[src/rtl/fios_operand_feeder.sv]
// Operand feeder for the FIOS Montgomery multiplier: buffers a, b, p limbs
// from the host, then serves a in batches and b/p limbs on fetch pulses.
// Optional feature macro: FIOS_FEEDER_KEEP_P_EN (adds keep_p_i, reuses p).
module fios_operand_feeder #(
   parameter int S     = 8,
   parameter int PE_NB = 8
) (
   input  logic                clock_i,
   input  logic                reset_n_i,
   input  logic                in_valid_i,
   input  logic [16:0]         in_data_i,
   output logic                in_ready_o,
   output logic                start_o,
   output logic [PE_NB*17-1:0] a_o,
   input  logic                a_shift_i,
   input  logic                b_fetch_i,
   input  logic                p_fetch_i,
   output logic [16:0]         b_o,
   output logic [16:0]         p_o,
   input  logic                done_i,
`ifdef FIOS_FEEDER_KEEP_P_EN
   input  logic                keep_p_i,
`endif
   output logic                busy_o
);

   localparam int LW        = 17;
   localparam int A_BATCHES = (S + PE_NB - 1) / PE_NB;
   localparam int CW        = $clog2(3 * S);
   localparam int BW        = (A_BATCHES > 1) ? $clog2(A_BATCHES) : 1;
   localparam int IW        = (S > 1) ? $clog2(S) : 1;

   localparam logic [CW-1:0] LAST3 = CW'(3 * S - 1);
   localparam logic [BW-1:0] A_END = BW'(A_BATCHES - 1);
   localparam logic [IW-1:0] I_END = IW'(S - 1);

   typedef enum logic [1:0] {IDLE, LOAD, START, RUN} state_t;

   state_t state_q, state_d;

   logic [LW-1:0] a_mem [S];
   logic [LW-1:0] b_mem [S];
   logic [LW-1:0] p_mem [S];

   logic [CW-1:0] ld_cnt_q;
   logic [CW-1:0] ld_last;
   logic [CW-1:0] wr_idx;
   logic [BW-1:0] a_idx_q;
   logic [IW-1:0] b_idx_q, p_idx_q;
   logic [IW-1:0] b_nxt, p_nxt;
   logic [LW-1:0] b_first, p_first;
   logic          accept, last_limb, p0_wr;

`ifdef FIOS_FEEDER_KEEP_P_EN
   localparam logic [CW-1:0] LAST2 = CW'(2 * S - 1);
   logic keep_p_q;
   logic p_loaded_q;
   assign ld_last = keep_p_q ? LAST2 : LAST3;
`else
   assign ld_last = LAST3;
`endif

   assign accept    = in_valid_i & in_ready_o;
   assign wr_idx    = (state_q == LOAD) ? ld_cnt_q : '0;
   assign last_limb = accept & (state_q == LOAD) & (ld_cnt_q == ld_last);
   assign p0_wr     = accept & (wr_idx == CW'(2 * S));

   assign b_nxt = (b_idx_q == I_END) ? '0 : b_idx_q + IW'(1);
   assign p_nxt = (p_idx_q == I_END) ? '0 : p_idx_q + IW'(1);

   // gather one PE_NB-limb batch of a; limbs past S read as zero
   function automatic logic [PE_NB*LW-1:0] a_batch(input logic [BW-1:0] idx);
      logic [PE_NB*LW-1:0] v;
      v = '0;
      for (int k = 0; k < S; k++) begin
         if (idx == BW'(k / PE_NB)) v[(k % PE_NB)*LW +: LW] = a_mem[k];
      end
      return v;
   endfunction

   // p reads as zero until some load has filled it
   function automatic logic [LW-1:0] p_rd(input logic [IW-1:0] i);
`ifdef FIOS_FEEDER_KEEP_P_EN
      return p_loaded_q ? p_mem[i] : '0;
`else
      return p_mem[i];
`endif
   endfunction

   // first b/p limbs may be written on the very edge that enters START
   assign b_first = (accept && wr_idx == CW'(S)) ? in_data_i : b_mem[0];
   assign p_first = p0_wr ? in_data_i : p_rd('0);

   // state register
   always_ff @(posedge clock_i or negedge reset_n_i) begin
      if (!reset_n_i) state_q <= IDLE;
      else            state_q <= state_d;
   end

   // next-state logic
   always_comb begin
      state_d = state_q;
      unique case (state_q)
         IDLE:    if (accept) state_d = LOAD;
         LOAD:    if (last_limb) state_d = START;
         START:   state_d = RUN;
         RUN:     if (done_i) state_d = IDLE;
         default: state_d = IDLE;
      endcase
   end

   // state-decoded outputs; ready is held low while reset is asserted
   always_comb begin
      in_ready_o = reset_n_i & ((state_q == IDLE) | (state_q == LOAD));
      start_o    = (state_q == START);
      busy_o     = (state_q != IDLE);
   end

   // limb buffers, written in arrival order
   always_ff @(posedge clock_i) begin
      if (accept) begin
         for (int i = 0; i < S; i++) begin
            if (wr_idx == CW'(i))         a_mem[i] <= in_data_i;
            if (wr_idx == CW'(S + i))     b_mem[i] <= in_data_i;
            if (wr_idx == CW'(2 * S + i)) p_mem[i] <= in_data_i;
         end
      end
   end

   // load counter, serve indices and registered operand outputs
   always_ff @(posedge clock_i or negedge reset_n_i) begin
      if (!reset_n_i) begin
         ld_cnt_q <= '0;
         a_idx_q  <= '0;
         b_idx_q  <= '0;
         p_idx_q  <= '0;
         a_o      <= '0;
         b_o      <= '0;
         p_o      <= '0;
`ifdef FIOS_FEEDER_KEEP_P_EN
         keep_p_q   <= 1'b0;
         p_loaded_q <= 1'b0;
`endif
      end else begin
`ifdef FIOS_FEEDER_KEEP_P_EN
         if (p0_wr) p_loaded_q <= 1'b1;
`endif
         unique case (state_q)
            IDLE: begin
               if (accept) begin
                  ld_cnt_q <= CW'(1);
`ifdef FIOS_FEEDER_KEEP_P_EN
                  keep_p_q <= keep_p_i;
`endif
               end
            end
            LOAD: begin
               if (accept) ld_cnt_q <= ld_cnt_q + CW'(1);
               if (last_limb) begin
                  a_idx_q <= '0;
                  b_idx_q <= '0;
                  p_idx_q <= '0;
                  a_o     <= a_batch('0);
                  b_o     <= b_first;
                  p_o     <= p_first;
               end
            end
            START: begin
            end
            RUN: begin
               if (done_i) begin
                  a_idx_q <= '0;
                  b_idx_q <= '0;
                  p_idx_q <= '0;
               end else begin
                  if (a_shift_i) begin
                     if (a_idx_q == A_END) begin
                        a_o <= '0;
                     end else begin
                        a_idx_q <= a_idx_q + BW'(1);
                        a_o     <= a_batch(a_idx_q + BW'(1));
                     end
                  end
                  if (b_fetch_i) begin
                     b_idx_q <= b_nxt;
                     b_o     <= b_mem[b_nxt];
                  end
                  if (p_fetch_i) begin
                     p_idx_q <= p_nxt;
                     p_o     <= p_rd(p_nxt);
                  end
               end
            end
            default: begin
            end
         endcase
      end
   end

endmodule

[config.mk]
export PLATFORM = ihp-sg13g2
export DESIGN_NAME = fios_operand_feeder
export DESIGN_NICKNAME = d
export VERILOG_FILES = /design/src/rtl/fios_operand_feeder.sv
export SDC_FILE = /design/constraint.sdc
export NUM_CORES = 1
export LEC_CHECK = 0
export BUFFER_PORTS_ARGS = -buffer_cell sg13g2_buf_2
export CORE_MARGIN = 20
export CORE_UTILIZATION = 40
export DETAILED_ROUTE_END_ITERATION = 10
export HOLD_SLACK_MARGIN = 0.06
export PLACE_DENSITY = 0.68
export SLEW_MARGIN = 20
export SYNTH_ARGS = -nofsm -noshare
export SYNTH_HDL_FRONTEND = slang
export SYNTH_SLANG_ARGS = --single-unit
[constraint.sdc]
create_clock -name clock_i -period 2.1 [get_ports clock_i]
set_input_delay 0.315 -clock clock_i [delete_from_list [all_inputs] [get_ports clock_i]]
set_output_delay 0.315 -clock clock_i [all_outputs]
set_load 0.02 [all_outputs]
### Yosys cells after proc, flatten, opt, wreduce, memory -nomap -nowiden

Memory sizes are Yosys's and may differ from the RTL's.
Cells that the tools add are included.

* add/subtract/negate cells: 4
* eq/ne operators: 40
* multiplexer cells: 180
* bitwise operators: 6
* reductions and logical operators: 35

Operator list (number)
* $mux 17: 37
* $mux 136: 4
* $reduce_or 17->1: 21
* $pmux 136 s2: 1
* $mux 1: 97
* $mux 3: 28
* $pmux 17 s2: 2
* $eq 5x5->1 const B: 9
* $eq 5x4->1 const B: 8
* $eq 5x3->1 const B: 4
* $ne 2x2->1 const B: 8
* $mux 5: 3
* $reduce_and 3->1: 5
* $pmux 3 s2: 2
* $reduce_and 4->1: 3
* $eq 5x2->1 const B: 2
* $pmux 5 s2: 1
* $ne 3x3->1 const B: 3
* $pmux 2 s4: 1
* $add 3x1->3 const B: 2
* $eq 3x3->1 const B: 2
* $mux 2: 3
* $reduce_bool 2->1: 3
* $add 5x1->5 const B: 1
* other kinds (10): 15

* register bits: 184
* bits in writable memories: 408
* bits of input ports: 24
* output and inout port bits: 173
* word-level logic and storage cells: 276
* memories kept: 3

Memories
* a_mem: depth 8, bits a word 17, rd ports 8, clocked after Yosys merged registers in 0, wr ports 1, RTL line 41 `logic [LW-1:0] a_mem [S];`
* b_mem: depth 8, bits a word 17, rd ports 2, clocked after Yosys merged registers in 0, wr ports 1, RTL line 42 `logic [LW-1:0] b_mem [S];`
* p_mem: depth 8, bits a word 17, rd ports 2, clocked after Yosys merged registers in 0, wr ports 1, RTL line 43 `logic [LW-1:0] p_mem [S];`

### Logic depth before layout (Yosys ltp)

Gate-level depths: netlist (run 1).

* depth after elaboration: 14
* mapped depth: 11
* gate-level depth less buffers: 5

### Worst setup path after synthesis (run 1)

No wires, ideal clock.

* path type: input-to-reg
* start: input port in_valid_i
* end: memory p_mem[5][10]
* library setup time: 0.122 ns
* arrival: 1.329 ns
* required time: 1.978 ns
* setup slack: 0.649 ns
* stages: 9
* buffers on the path: 4
* path through: and2_1 -> buf_1 -> and3_1 -> buf_8 -> nand4_1 -> nor2_1 -> buf_8 -> buf_16 -> mux2_1

* cells in the longest elaborated chain, start to end: 11
* elaborated cells on any way between the ends: 44
* classes of those cells: mux: 36; bitwise: 1; reduce/logical: 7

Ends and longest elaborated chain
* start, declared: RTL line 10 `input logic in_valid_i,`
* $and 1x1->1 *: RTL line 63 `assign accept = in_valid_i & in_ready_o;`
* $mux 1: RTL line 121 `if (accept) begin`
* $mux 1 (implied by the code): RTL line 125 `if (wr_idx == CW'(2 * S + i)) p_mem[i] <= in_data_i;`
* $reduce_or 17->1 (no line)
* $mux 3 (no line) / $mux 1 (equally long branches) (7 in series)
* end, declared: RTL line 43

Every way passes the cells marked *; elsewhere a longest branch is shown, timed or not.

### Worst setup path after layout (run 1)

* start: register state_q[0]
* end: memory b_mem[1][14]

* cells in the longest elaborated chain, start to end: 14
* elaborated cells on any way between the ends: 65
* classes of those cells: eq/ne: 9; mux: 45; bitwise: 3; reduce/logical: 8

Ends and longest elaborated chain
* start, declared: RTL line 39 `state_t state_q, state_d;`
* start signal, assigned: RTL line 97 `else state_q <= state_d;`
* $eq 2x1->1 / $logic_not 2->1 (equally long branches): RTL line 64, 114
* $mux 5 / $or 1x1->1 (equally long branches): RTL line 64, 114
* $eq 5x4->1 / $and 1x1->1 (equally long branches): RTL line 124, 114
* $mux 1 / $and 1x1->1 (equally long branches): RTL line 124, 63
* $mux 1: RTL line 121
* $mux 1 (implied by the code): RTL line 124 `if (wr_idx == CW'(S + i)) b_mem[i] <= in_data_i;`
* $reduce_or 17->1 (no line)
* $mux 3 (no line) / $mux 1 (equally long branches) (7 in series)
* end, declared: RTL line 42

Several ways; a longest one is shown, not always the timed one.

==> impl_metrics.json, run 1 <==
{
  "run_status": "finished with violations",
  "failed_checks": "fanout limit",
  "cts_buffers": 91,
  "final_common_cell": "dfrbpq_1",
  "yosysWarnings": 1,
  "tightest_slew_ns": 0.471,
  "synth_cell_types": 34,
  "critical_path_class": "register to register",
  "holdWs_ns": 0.169,
  "grt_pass1_vias": 18900,
  "cts_root_buffer": "buf_16",
  "ir_drop_uv": 18000,
  "vias": 17800,
  "fmax_ghz": 0.530,
  "antenna_cells": 0,
  "p_leak_uw": 4.17,
  "rsz0062_at_grt": "false",
  "track_usage_pct": 8.43,
  "die_area_um2": 149000,
  "dr.pass1.iters": 4,
  "drc": 0,
  "post_cts_resized": 0,
  "post-route-min-period_ns": 1.89,
  "drv_fanout": 1,
  "dp.cells": 2900,
  "cp_common_cell": "buf_1",
  "cp_max_fo": 8,
  "wl_per_cell_um": 32.5,
  "grt_max_degree": 17,
  "insertion_delay_ns": 0.34,
  "tritoncts": "done",
  "clkTransAtPathRegs_ns": 0.02,
  "fin_skew_ns": 0.0112,
  "synthToLayoutAreaGrowth_pct": 18.8,
  "cp_cell_sequence": "buf_1 > nand2b_1 > buf_1 > nor2_1 > nand2_1 > buf_1 > o21ai_1",
  "cp-startpoint": "state_q[0]$_DFFE_PN0P_",
  "ys_ff_latch": 591,
  "start_util_pct": 40.6,
  "die_y_um": 385,
  "final_cell_mix": "dfrbpq_1 (591), tiehi (408), mux2_1 (339)",
  "post-place-ws_ns": 0.0473,
  "grt_pass1_wl_um": 146000,
  "routed_wl_um": 97500,
  "synth_area_leaders": "dfrbpq_1 (61%), mux2_1 (13%), o21ai_1 (4.6%), nand2_1 (3.8%), mux4_1 (3.5%)",
  "hold_violations": 0,
  "min_path_type": "input pin to register",
  "cp_slowest_cell": "nand2_1",
  "min_from": "done_i",
  "ys_seq_area_share_pct": 60.7,
  "syn_area_um2": 47700,
  "tap_cells": 0,
  "antenna_found_initial": 0,
  "drt-vias-per-instance": 5.94,
  "dieWidth_um": 385,
  "min_period_over_period_pct": 89.9,
  "post-dp-hpwl_um": 75800,
  "postCtsHoldBufs": 0,
  "coreArea_um2": 117000,
  "clock_sinks": 591,
  "clockBufferDepth": 3,
  "cp-start-kind": "register",
  "endpoint_kind": "register",
  "drt.antenna.violating_nets": 0,
  "cpPeakStageDelay_ns": 0.42,
  "yosysTopAreaCellShare_pct": 60.7,
  "htree_levels": 4,
  "grt-ovfl-total": 0,
  "syn_inst": 2219,
  "nets": 3017,
  "synth_top_cell_by_area": "dfrbpq_1",
  "gp_congestion": 0.515,
  "fin_setup_tns_ns": 0,
  "syn-mean-instance-area_um2": 21.5,
  "io_buffers": 196,
  "drive_above_1_share_pct": 11.2,
  "drv_cap": 0,
  "setup_viol": 0,
  "postLayoutCoreUtil_pct": 48.3,
  "pwr_density_cell_nw_per_um2": 688,
  "relSlewSlack_pct": 81.2,
  "drt_iter0_markers": 873,
  "final_max_slew_viol_count": 0,
  "core.rowCount": 90,
  "required_ns": 2.30,
  "fin_cells": 2998,
  "ios": 197,
  "arrival_ns": 2.09,
  "post-cts-setup-buffers": 0,
  "rr_startpoint": "state_q[0]$_DFFE_PN0P_",
  "setup_slack_ns": 0.213
}
==> worst max-delay path: cells and delay by family, from the launching register on <==
kind,cells,cell delay (ns)
AOI/OAI and AO/OA,1,0.12
buffers and inverters,3,0.53
DFF,1,0.25
and+or+nand+nor,3,0.86
==> cells in the mapped netlist <==
| cell | n |
|---|---|
| a221oi_1 | 15 |
| inv_1 | 202 |
| nand3b_1 | 8 |
| or2_1 | 34 |
| nand3_1 | 46 |
| buf_2 | 58 |
| buf_1 | 78 |
| nor3_1 | 48 |
| xor2_1 | 2 |
| and2_1 | 7 |
| o21ai_1 | 240 |
| dfrbpq_1 | 591 |
| a21o_1 | 9 |
| nand4_1 | 4 |
| nor3_2 | 1 |
| nand2_1 | 248 |
| nor2_1 | 24 |
| buf_8 | 30 |
| nor2b_1 | 20 |
| nor4_1 | 1 |
| buf_4 | 33 |
| nand2b_1 | 20 |
| or4_1 | 2 |
| tiehi | 1 |
| nor2b_2 | 1 |
| mux4_1 | 44 |
| a22oi_1 | 26 |
| xnor2_1 | 3 |
| mux2_1 | 339 |
| buf_16 | 3 |
| and4_1 | 1 |
| a21oi_1 | 74 |
| and3_1 | 5 |
| nor4_2 | 1 |
==> per-layer routing <==
layer	track usage [%]	wire, µm	up-vias	share of wire, %
Metal5	0	35	-	0.036
Metal2	21.4	53300	8315	55
Metal4	0.187	2760	2	2.8
Metal3	13.0	41400	338	42
Metal1	-	-	9165	-
==> state kept, by name (all words and copies together) (netlist names), 5 cells and up <==
register,flops
a_o,136
ld_cnt_q,5
a_mem,136
b_o,17
b_mem,136
p_o,17
p_mem,136
==> layout make-up <==
type                       instances  area (µm²)
clock buffer                      97        4400
clock inverter                     1        5.44
fill                            6437       60700
inverter                         202        1100
multi-input combinational       1223       15200
sequential                       591       29000
tie                              408        2960
timing repair buffer             476        4020
==> kinds of logic (layout without fill, tap and decap cells) <==
family,count (synthesis),count (layout),synth area share (%)
other,1,408,0.0152
XOR/XNOR,5,5,0.152
multiplexers,383,383,16.4
flip-flops,591,591,60.7
buffers and inverters,404,776,7.37
AO/OA/AOI/OAI,364,364,7.26
AND/OR/NAND/NOR,471,471,8.12
==> where the power goes <==
part,internal (µW),switching (µW)
Sequential,20400,1410
Combinational,3360,3780
Clock,6700,3380
==> worst paths after layout <==
kind,to,slack [ns],cells after the start
worst max register to register,b_mem[1][14]$_DFFE_PP_,0.21,7
worst max-delay path,b_mem[1][14]$_DFFE_PP_,0.21,7
max in group asynchronous,a_o[106]$_DFFE_PN0P_,0.65,6
worst min register to register,a_o[131]$_DFFE_PN0P_,0.28,2
worst min-delay path,state_q[1]$_DFFE_PN0P_,0.17,2
min in group asynchronous,ld_cnt_q[2]$_DFFE_PN0P_,0.30,1
==> through the flow <==
| step | power, µW | instance area, µm² |
|---|---|---|
| 5_1_grt | 40500 | 56700 |
| 6_report | 39000 | 56700 |
| 2_1_floorplan | 26400 | 50700 |
| 3_3_place_gp | 28800 | 52300 |
| 3_5_place_dp | 29100 | 52300 |
| 4_1_cts | 39200 | 56700 |
No activity file was read; power rests on OpenSTA's default activity.
==> run 2, diff against run 1 <==
--- a/config.mk
+++ b/config.mk
@@ -10,7 +10,7 @@
 export CORE_UTILIZATION = 40
 export DETAILED_ROUTE_END_ITERATION = 10
 export HOLD_SLACK_MARGIN = 0.06
-export PLACE_DENSITY = 0.68
+export PLACE_DENSITY_LB_ADDON = 0.15
 export SLEW_MARGIN = 20
 export SYNTH_ARGS = -nofsm -noshare
 export SYNTH_HDL_FRONTEND = slang
==> run 2 against run 1 <==
- the run still ends with fanout limit unresolved
- maximum frequency down 2.7%
- critical endpoint is now b_mem[1][13]$_DFFE_PP_
- setup slack worse by 0.053 ns
- flip-flop and latch count unchanged
- non-clock buffer count up 3
- utilization up 0.063 points
- via count down 1.9%
- sequential share of layout area down 0.067 points
- largest power group unchanged
- count of clock-buffer cells in the layout unchanged
- routed wire length up 4.1%
- clock skew down 0.0031 ns
==> impl_metrics.json, run 2 (synthesis results as in run 1) <==
{
  "seqPwrFrac_pct": 55.7,
  "routed_wl_um": 101000,
  "run_status": "finished with violations",
  "rr_startpoint": "state_q[1]$_DFFE_PN0P_",
  "coreArea_um2": 117000,
  "htree_levels": 4,
  "hold_violations": 0,
  "core.rowCount": 90,
  "failed_checks": "fanout limit",
  "synthToLayoutAreaGrowth_pct": 18.9,
  "nets": 3020,
  "drt-vias-per-instance": 5.82,
  "required_ns": 2.30,
  "clkTransAtPathRegs_ns": 0.03,
  "tap_cells": 0,
  "tightest_slew_ns": 0.618,
  "cp-endpoint": "b_mem[1][13]$_DFFE_PP_",
  "grt_pass1_wl_um": 149000,
  "power.switching_uw": 8610,
  "drt.antenna.violating_nets": 0,
  "arrival_ns": 2.14,
  "clockBufferDepth": 3,
  "p_sw_share_pct": 22.1,
  "cpPeakStageDelay_ns": 0.46,
  "cp-start-kind": "register",
  "fin_setup_tns_ns": 0,
  "min_path_type": "input pin to register",
  "cp_cell_sequence": "nand2b_1 > nor4_1 > buf_1 > nand2_1 > buf_2 > buf_1 > o21ai_1",
  "track_usage_pct": 8.77,
  "final_common_cell": "dfrbpq_1",
  "drv_cap": 0,
  "cp_max_fo": 8,
  "p_leak_uw": 4.14,
  "grt-ovfl-total": 0,
  "grt_max_degree": 17,
  "critical_path_class": "register to register",
  "ios": 197,
  "combPwrFrac_pct": 18.3,
  "fillers": 6583,
  "drive_above_1_share_pct": 11.5,
  "tritoncts": "done",
  "antenna_cells": 0,
  "endpoint_kind": "register",
  "gp_congestion": 0.500,
  "die_y_um": 385,
  "die_area_um2": 149000,
  "dr.pass1.iters": 5,
  "dieWidth_um": 385,
  "io_buffers": 196,
  "p_int_uw": 30400,
  "dp.cells": 2903,
  "rsz0062_at_grt": "false",
  "post-route-min-period_ns": 1.94,
  "drc": 0,
  "cts_buffers": 91,
  "reg2reg_slack_ns": 0.16,
  "relSlewSlack_pct": 75.4,
  "fin_cells": 3001,
  "r2r_cells": 7,
  "grt_pass1_vias": 18900,
  "pwr-share-clk_pct": 26.0,
  "drt_iter0_markers": 766,
  "fmax_ghz": 0.515,
  "cp_slowest_cell": "nor4_1",
  "insertion_delay_ns": 0.34,
  "power.total_uw": 39100,
  "rr_endpoint": "b_mem[1][13]$_DFFE_PP_",
  "post-dp-hpwl_um": 78300,
  "start_util_pct": 40.6,
  "min_period_over_period_pct": 92.4,
  "fin_skew_ns": 0.00809,
  "drv_fanout": 1,
  "cp-startpoint": "state_q[1]$_DFFE_PN0P_",
  "final_cell_mix": "dfrbpq_1 (591), tiehi (408), mux2_1 (339)",
  "postLayoutCoreUtil_pct": 48.3,
  "wl_per_cell_um": 33.8,
  "clock_sinks": 591,
  "antenna_found_initial": 0,
  "cp_common_cell": "buf_1",
  "ir_drop_uv": 10600,
  "pwr_density_cell_nw_per_um2": 688,
  "vias": 17500,
  "cts_root_buffer": "buf_16",
  "final_max_slew_viol_count": 0,
  "post-cts-setup-buffers": 0,
  "setup_viol": 0
}
run 2: cell count changes in the layout (fill, tap and decap cells not counted), sizes merged:
cell / delta
buf: +3
run 2: timing repair:
item,in CTS,in global routing
hold buffers,0,0
setup endpoints to repair,0,1
gates resized for setup,0,1
run 2: critical path: cells and delay by family (launching register included):
| family | cells | cell delay [ns] |
|---|---|---|
| flops | 1 | 0.25 |
| simple gates | 3 | 0.81 |
| compound gates | 1 | 0.11 |
| buf+inv | 3 | 0.62 |
run 2: final cells by class:
cell class              instances  area [µm²]  area share [%]
repair buffers                479        4100            7.22
tie cells                     408        2960            5.22
clock inverters                 1        5.44         0.00959
inverters                     202        1100            1.94
clock buffers                  97        4400            7.75
flip-flops and latches        591       29000            51.0
multi-input cells            1223       15200            26.9
run 2: power groups by stage:
stage / Sequential (µW) / Clock (µW) / Combinational (µW)
floorplan: 22100 / 0 / 4330
global placement: 21800 / 0 / 7150
detailed placement: 21900 / 0 / 7170
CTS: 21800 / 10200 / 7230
global route: 22100 / 10600 / 7840
finish: 21800 / 10200 / 7140
run 2: how the worst min path moves through the flow:
| stage | startpoint | endpoint | slack, ns | cells past startpoint |
|---|---|---|---|---|
| finish | done_i | state_q[1]$_DFFE_PN0P_ | 0.21 | 2 |
| global route | done_i | state_q[1]$_DFFE_PN0P_ | 0.15 | 2 |
| CTS | done_i | state_q[1]$_DFFE_PN0P_ | 0.16 | 2 |
| detailed placement | a_mem[0][64]$_DFFE_PP_ | a_o[64]$_DFFE_PN0P_ | 0.28 | 2 |
| global placement | b_mem[2][4]$_DFFE_PP_ | b_mem[2][4]$_DFFE_PP_ | 0.27 | 2 |
| floorplan | a_mem[0][51]$_DFFE_PP_ | a_o[51]$_DFFE_PN0P_ | 0.26 | 2 |
run 2: routing by layer:
layer,wire length [µm],GRT usage (%),vias to the layer above
Metal5,0,0,-
Metal4,988,0,0
Metal3,47800,15.1,180
Metal2,52600,20.5,8123
Metal1,-,-,9170
run 2: through the flow:
stage,worst slack [ns],instance area (µm²),hold WS [ns]
final,0.160,56800,0.211
after global routing,0.0273,56800,0.150
after CTS,0.162,56800,0.156
after detailed placement,0.0391,52300,0.276
after global placement,0.198,52300,0.272
after floorplan,0.649,50700,0.262
==> run 3, diff against run 2 <==
--- a/config.mk
+++ b/config.mk
@@ -11,7 +11,7 @@
 export DETAILED_ROUTE_END_ITERATION = 10
 export HOLD_SLACK_MARGIN = 0.06
 export PLACE_DENSITY_LB_ADDON = 0.15
-export SLEW_MARGIN = 20
+export SLEW_MARGIN = 0
 export SYNTH_ARGS = -nofsm -noshare
 export SYNTH_HDL_FRONTEND = slang
 export SYNTH_SLANG_ARGS = --single-unit
==> constraint.sdc (replaced) <==
create_clock -name clock_i -period 2.1 [get_ports clock_i]
set_input_delay 0.315 -clock clock_i [delete_from_list [all_inputs] [get_ports clock_i]]
set_output_delay 0.315 -clock clock_i [all_outputs]
set_load 0.1 [all_outputs]
==> run 3 against run 2 <==
- the run still ends with fanout limit unresolved
- clock skew is 0.0036 ns lower
- flip-flop and latch count unchanged
- sequential power about the same
- count of clock-buffer cells in the layout unchanged
- combinational power increased by 55%
- setup slack improved by 0.044 ns
- non-clock buffer count fell by 1
- critical endpoint is now p_mem[5][7]$_DFFE_PP_
- highest routed layer unchanged
- utilization barely moved
- design area is essentially flat
- die area unchanged
- maximum frequency rose by 2.3%
==> impl_metrics.json, run 3 (synthesis results as in run 1) <==
{
  "postLayoutCoreUtil_pct": 48.3,
  "rsz0062_at_grt": "false",
  "post-route-min-period_ns": 1.90,
  "htree_levels": 4,
  "path_buf_inv": 2,
  "ir_drop_uv": 16800,
  "fin_area_um2": 56700,
  "routed_wl_um": 101000,
  "postCtsHoldBufs": 0,
  "fin_setup_tns_ns": 0,
  "endpoint_kind": "register",
  "critical_path.top_delay_family": "simple AND/OR/NAND/NOR gates",
  "power.switching_uw": 12500,
  "vias": 17400,
  "arrival_ns": 2.11,
  "drv_fanout": 1,
  "post_cts_resized": 0,
  "seqPwrFrac_pct": 50.7,
  "nets": 3019,
  "cp_cell_sequence": "nor2b_2 > and3_1 > nand4_1 > nor2_1 > buf_4 > buf_1 > mux2_1",
  "failed_checks": "fanout limit",
  "tap_cells": 0,
  "wl_per_cell_um": 33.8,
  "critical_path_class": "register to register",
  "drt-vias-per-instance": 5.78,
  "insertion_delay_ns": 0.34,
  "clkTransAtPathRegs_ns": 0.02,
  "drt.antenna.violating_nets": 0,
  "setup_slack_ns": 0.204,
  "antenna_cells": 0,
  "p_int_uw": 30500,
  "run_status": "finished with violations",
  "dr.pass1.iters": 5,
  "core.rowCount": 90,
  "clock_sinks": 591,
  "tightest_slew_ns": 0.421,
  "final_max_slew_viol_count": 0,
  "drt_iter0_markers": 765,
  "final_cell_mix": "dfrbpq_1 (591), tiehi (408), mux2_1 (339)",
  "wl_metal2_um": 52100,
  "place_area_um2": 52300,
  "dieWidth_um": 385,
  "fin_skew_ns": 0.00447,
  "combPwrFrac_pct": 25.8,
  "required_ns": 2.32,
  "cts_root_buffer": "buf_16",
  "track_usage_pct": 8.83,
  "cts_buffers": 91,
  "ios": 197,
  "drc": 0,
  "io_buffers": 196,
  "die_area_um2": 149000,
  "setup_viol": 0,
  "p_sw_share_pct": 29.0,
  "start_util_pct": 40.6,
  "post-dp-hpwl_um": 78900,
  "pwr-share-clk_pct": 23.5,
  "clockBufferDepth": 3,
  "cp_max_fo": 8,
  "gp_congestion": 0.499,
  "relSlewSlack_pct": 83.2,
  "grt_pass1_wl_um": 149000,
  "cp-start-kind": "register",
  "synthToLayoutAreaGrowth_pct": 18.9,
  "final_common_cell": "dfrbpq_1",
  "post-place-ws_ns": 0.113,
  "fmax_ghz": 0.527,
  "drive_above_1_share_pct": 11.7,
  "wl_metal4_um": 1330,
  "tritoncts": "done",
  "pwr_density_cell_nw_per_um2": 758,
  "drv_cap": 0,
  "min_period_over_period_pct": 90.3,
  "grt-ovfl-total": 0,
  "antenna_found_initial": 0,
  "grt_pass1_vias": 18900,
  "wl_metal3_um": 48000,
  "cpPeakStageDelay_ns": 0.28,
  "hold_violations": 0,
  "cp_slowest_cell": "nand4_1",
  "coreArea_um2": 117000,
  "min_path_type": "input pin to register",
  "die_y_um": 385,
  "p_leak_uw": 4.15,
  "grt_max_degree": 17
}
[run 3: cell count changes in the layout (fill, tap and decap cells not counted)]
cell and change:
buf_1 -6, buf_2 +3, buf_4 +4, buf_8 -2
[run 3: metal layers]
metal | up-vias | track usage [%] | share of wire (%)
Metal5 | - | 0 | 0
Metal4 | 0 | 0 | 1.3
Metal3 | 206 | 15.3 | 47
Metal2 | 7986 | 20.5 | 51
Metal1 | 9159 | - | -
[run 3: timing repair]
item / 4_1_cts / 5_1_grt
setup buffers: 0 / 3
hold endpoints to repair: 0 / 0
setup endpoints to repair: 0 / 3
[run 3: final cells by class]
class                           instances  area [µm²]
Clock buffer                           97        4400
Sequential cell                       591       29000
Clock inverter                          1        5.44
Inverter                              202        1100
Timing Repair Buffer                  478        4090
Multi-Input combinational cell       1223       15200
Tie cell                              408        2960
Fill cell                            6533       60700
[run 3: path summary, 6_finish.rpt]
check	start	end	slack, ns	depth (start not counted)
worst max-delay path	state_q[0]$_DFFE_PN0P_	p_mem[5][7]$_DFFE_PP_	0.20	7
min in group asynchronous	reset_n_i	a_o[119]$_DFFE_PN0P_	0.46	2
max in group asynchronous	reset_n_i	a_o[105]$_DFFE_PN0P_	0.66	6
worst min register to register	a_mem[0][63]$_DFFE_PP_	a_o[63]$_DFFE_PN0P_	0.28	2
worst min-delay path	done_i	state_q[1]$_DFFE_PN0P_	0.19	2
worst max register to register	state_q[0]$_DFFE_PN0P_	p_mem[5][7]$_DFFE_PP_	0.20	7
[run 3: power by group through the flow]
stage                     registers [µW]  logic (µW)  clock network, µW
final                              21800       11100              10100
after CTS                          21800       11200              10200
after global placement             21800       11100                  0
after detailed placement           21900       11100                  0
after floorplan                    25900        4390                  0
after global routing               22100       11800              10600
[run 3: metrics by stage]
step / instances / hold slack, ns / power [µW]
2_1_floorplan: 2626 / 0.262 / 30300
3_3_place_gp: 2898 / 0.271 / 32900
3_5_place_dp: 2899 / 0.275 / 33100
4_1_cts: 2997 / 0.146 / 43200
5_1_grt: 3000 / 0.153 / 44500
6_report: 3000 / 0.187 / 43000
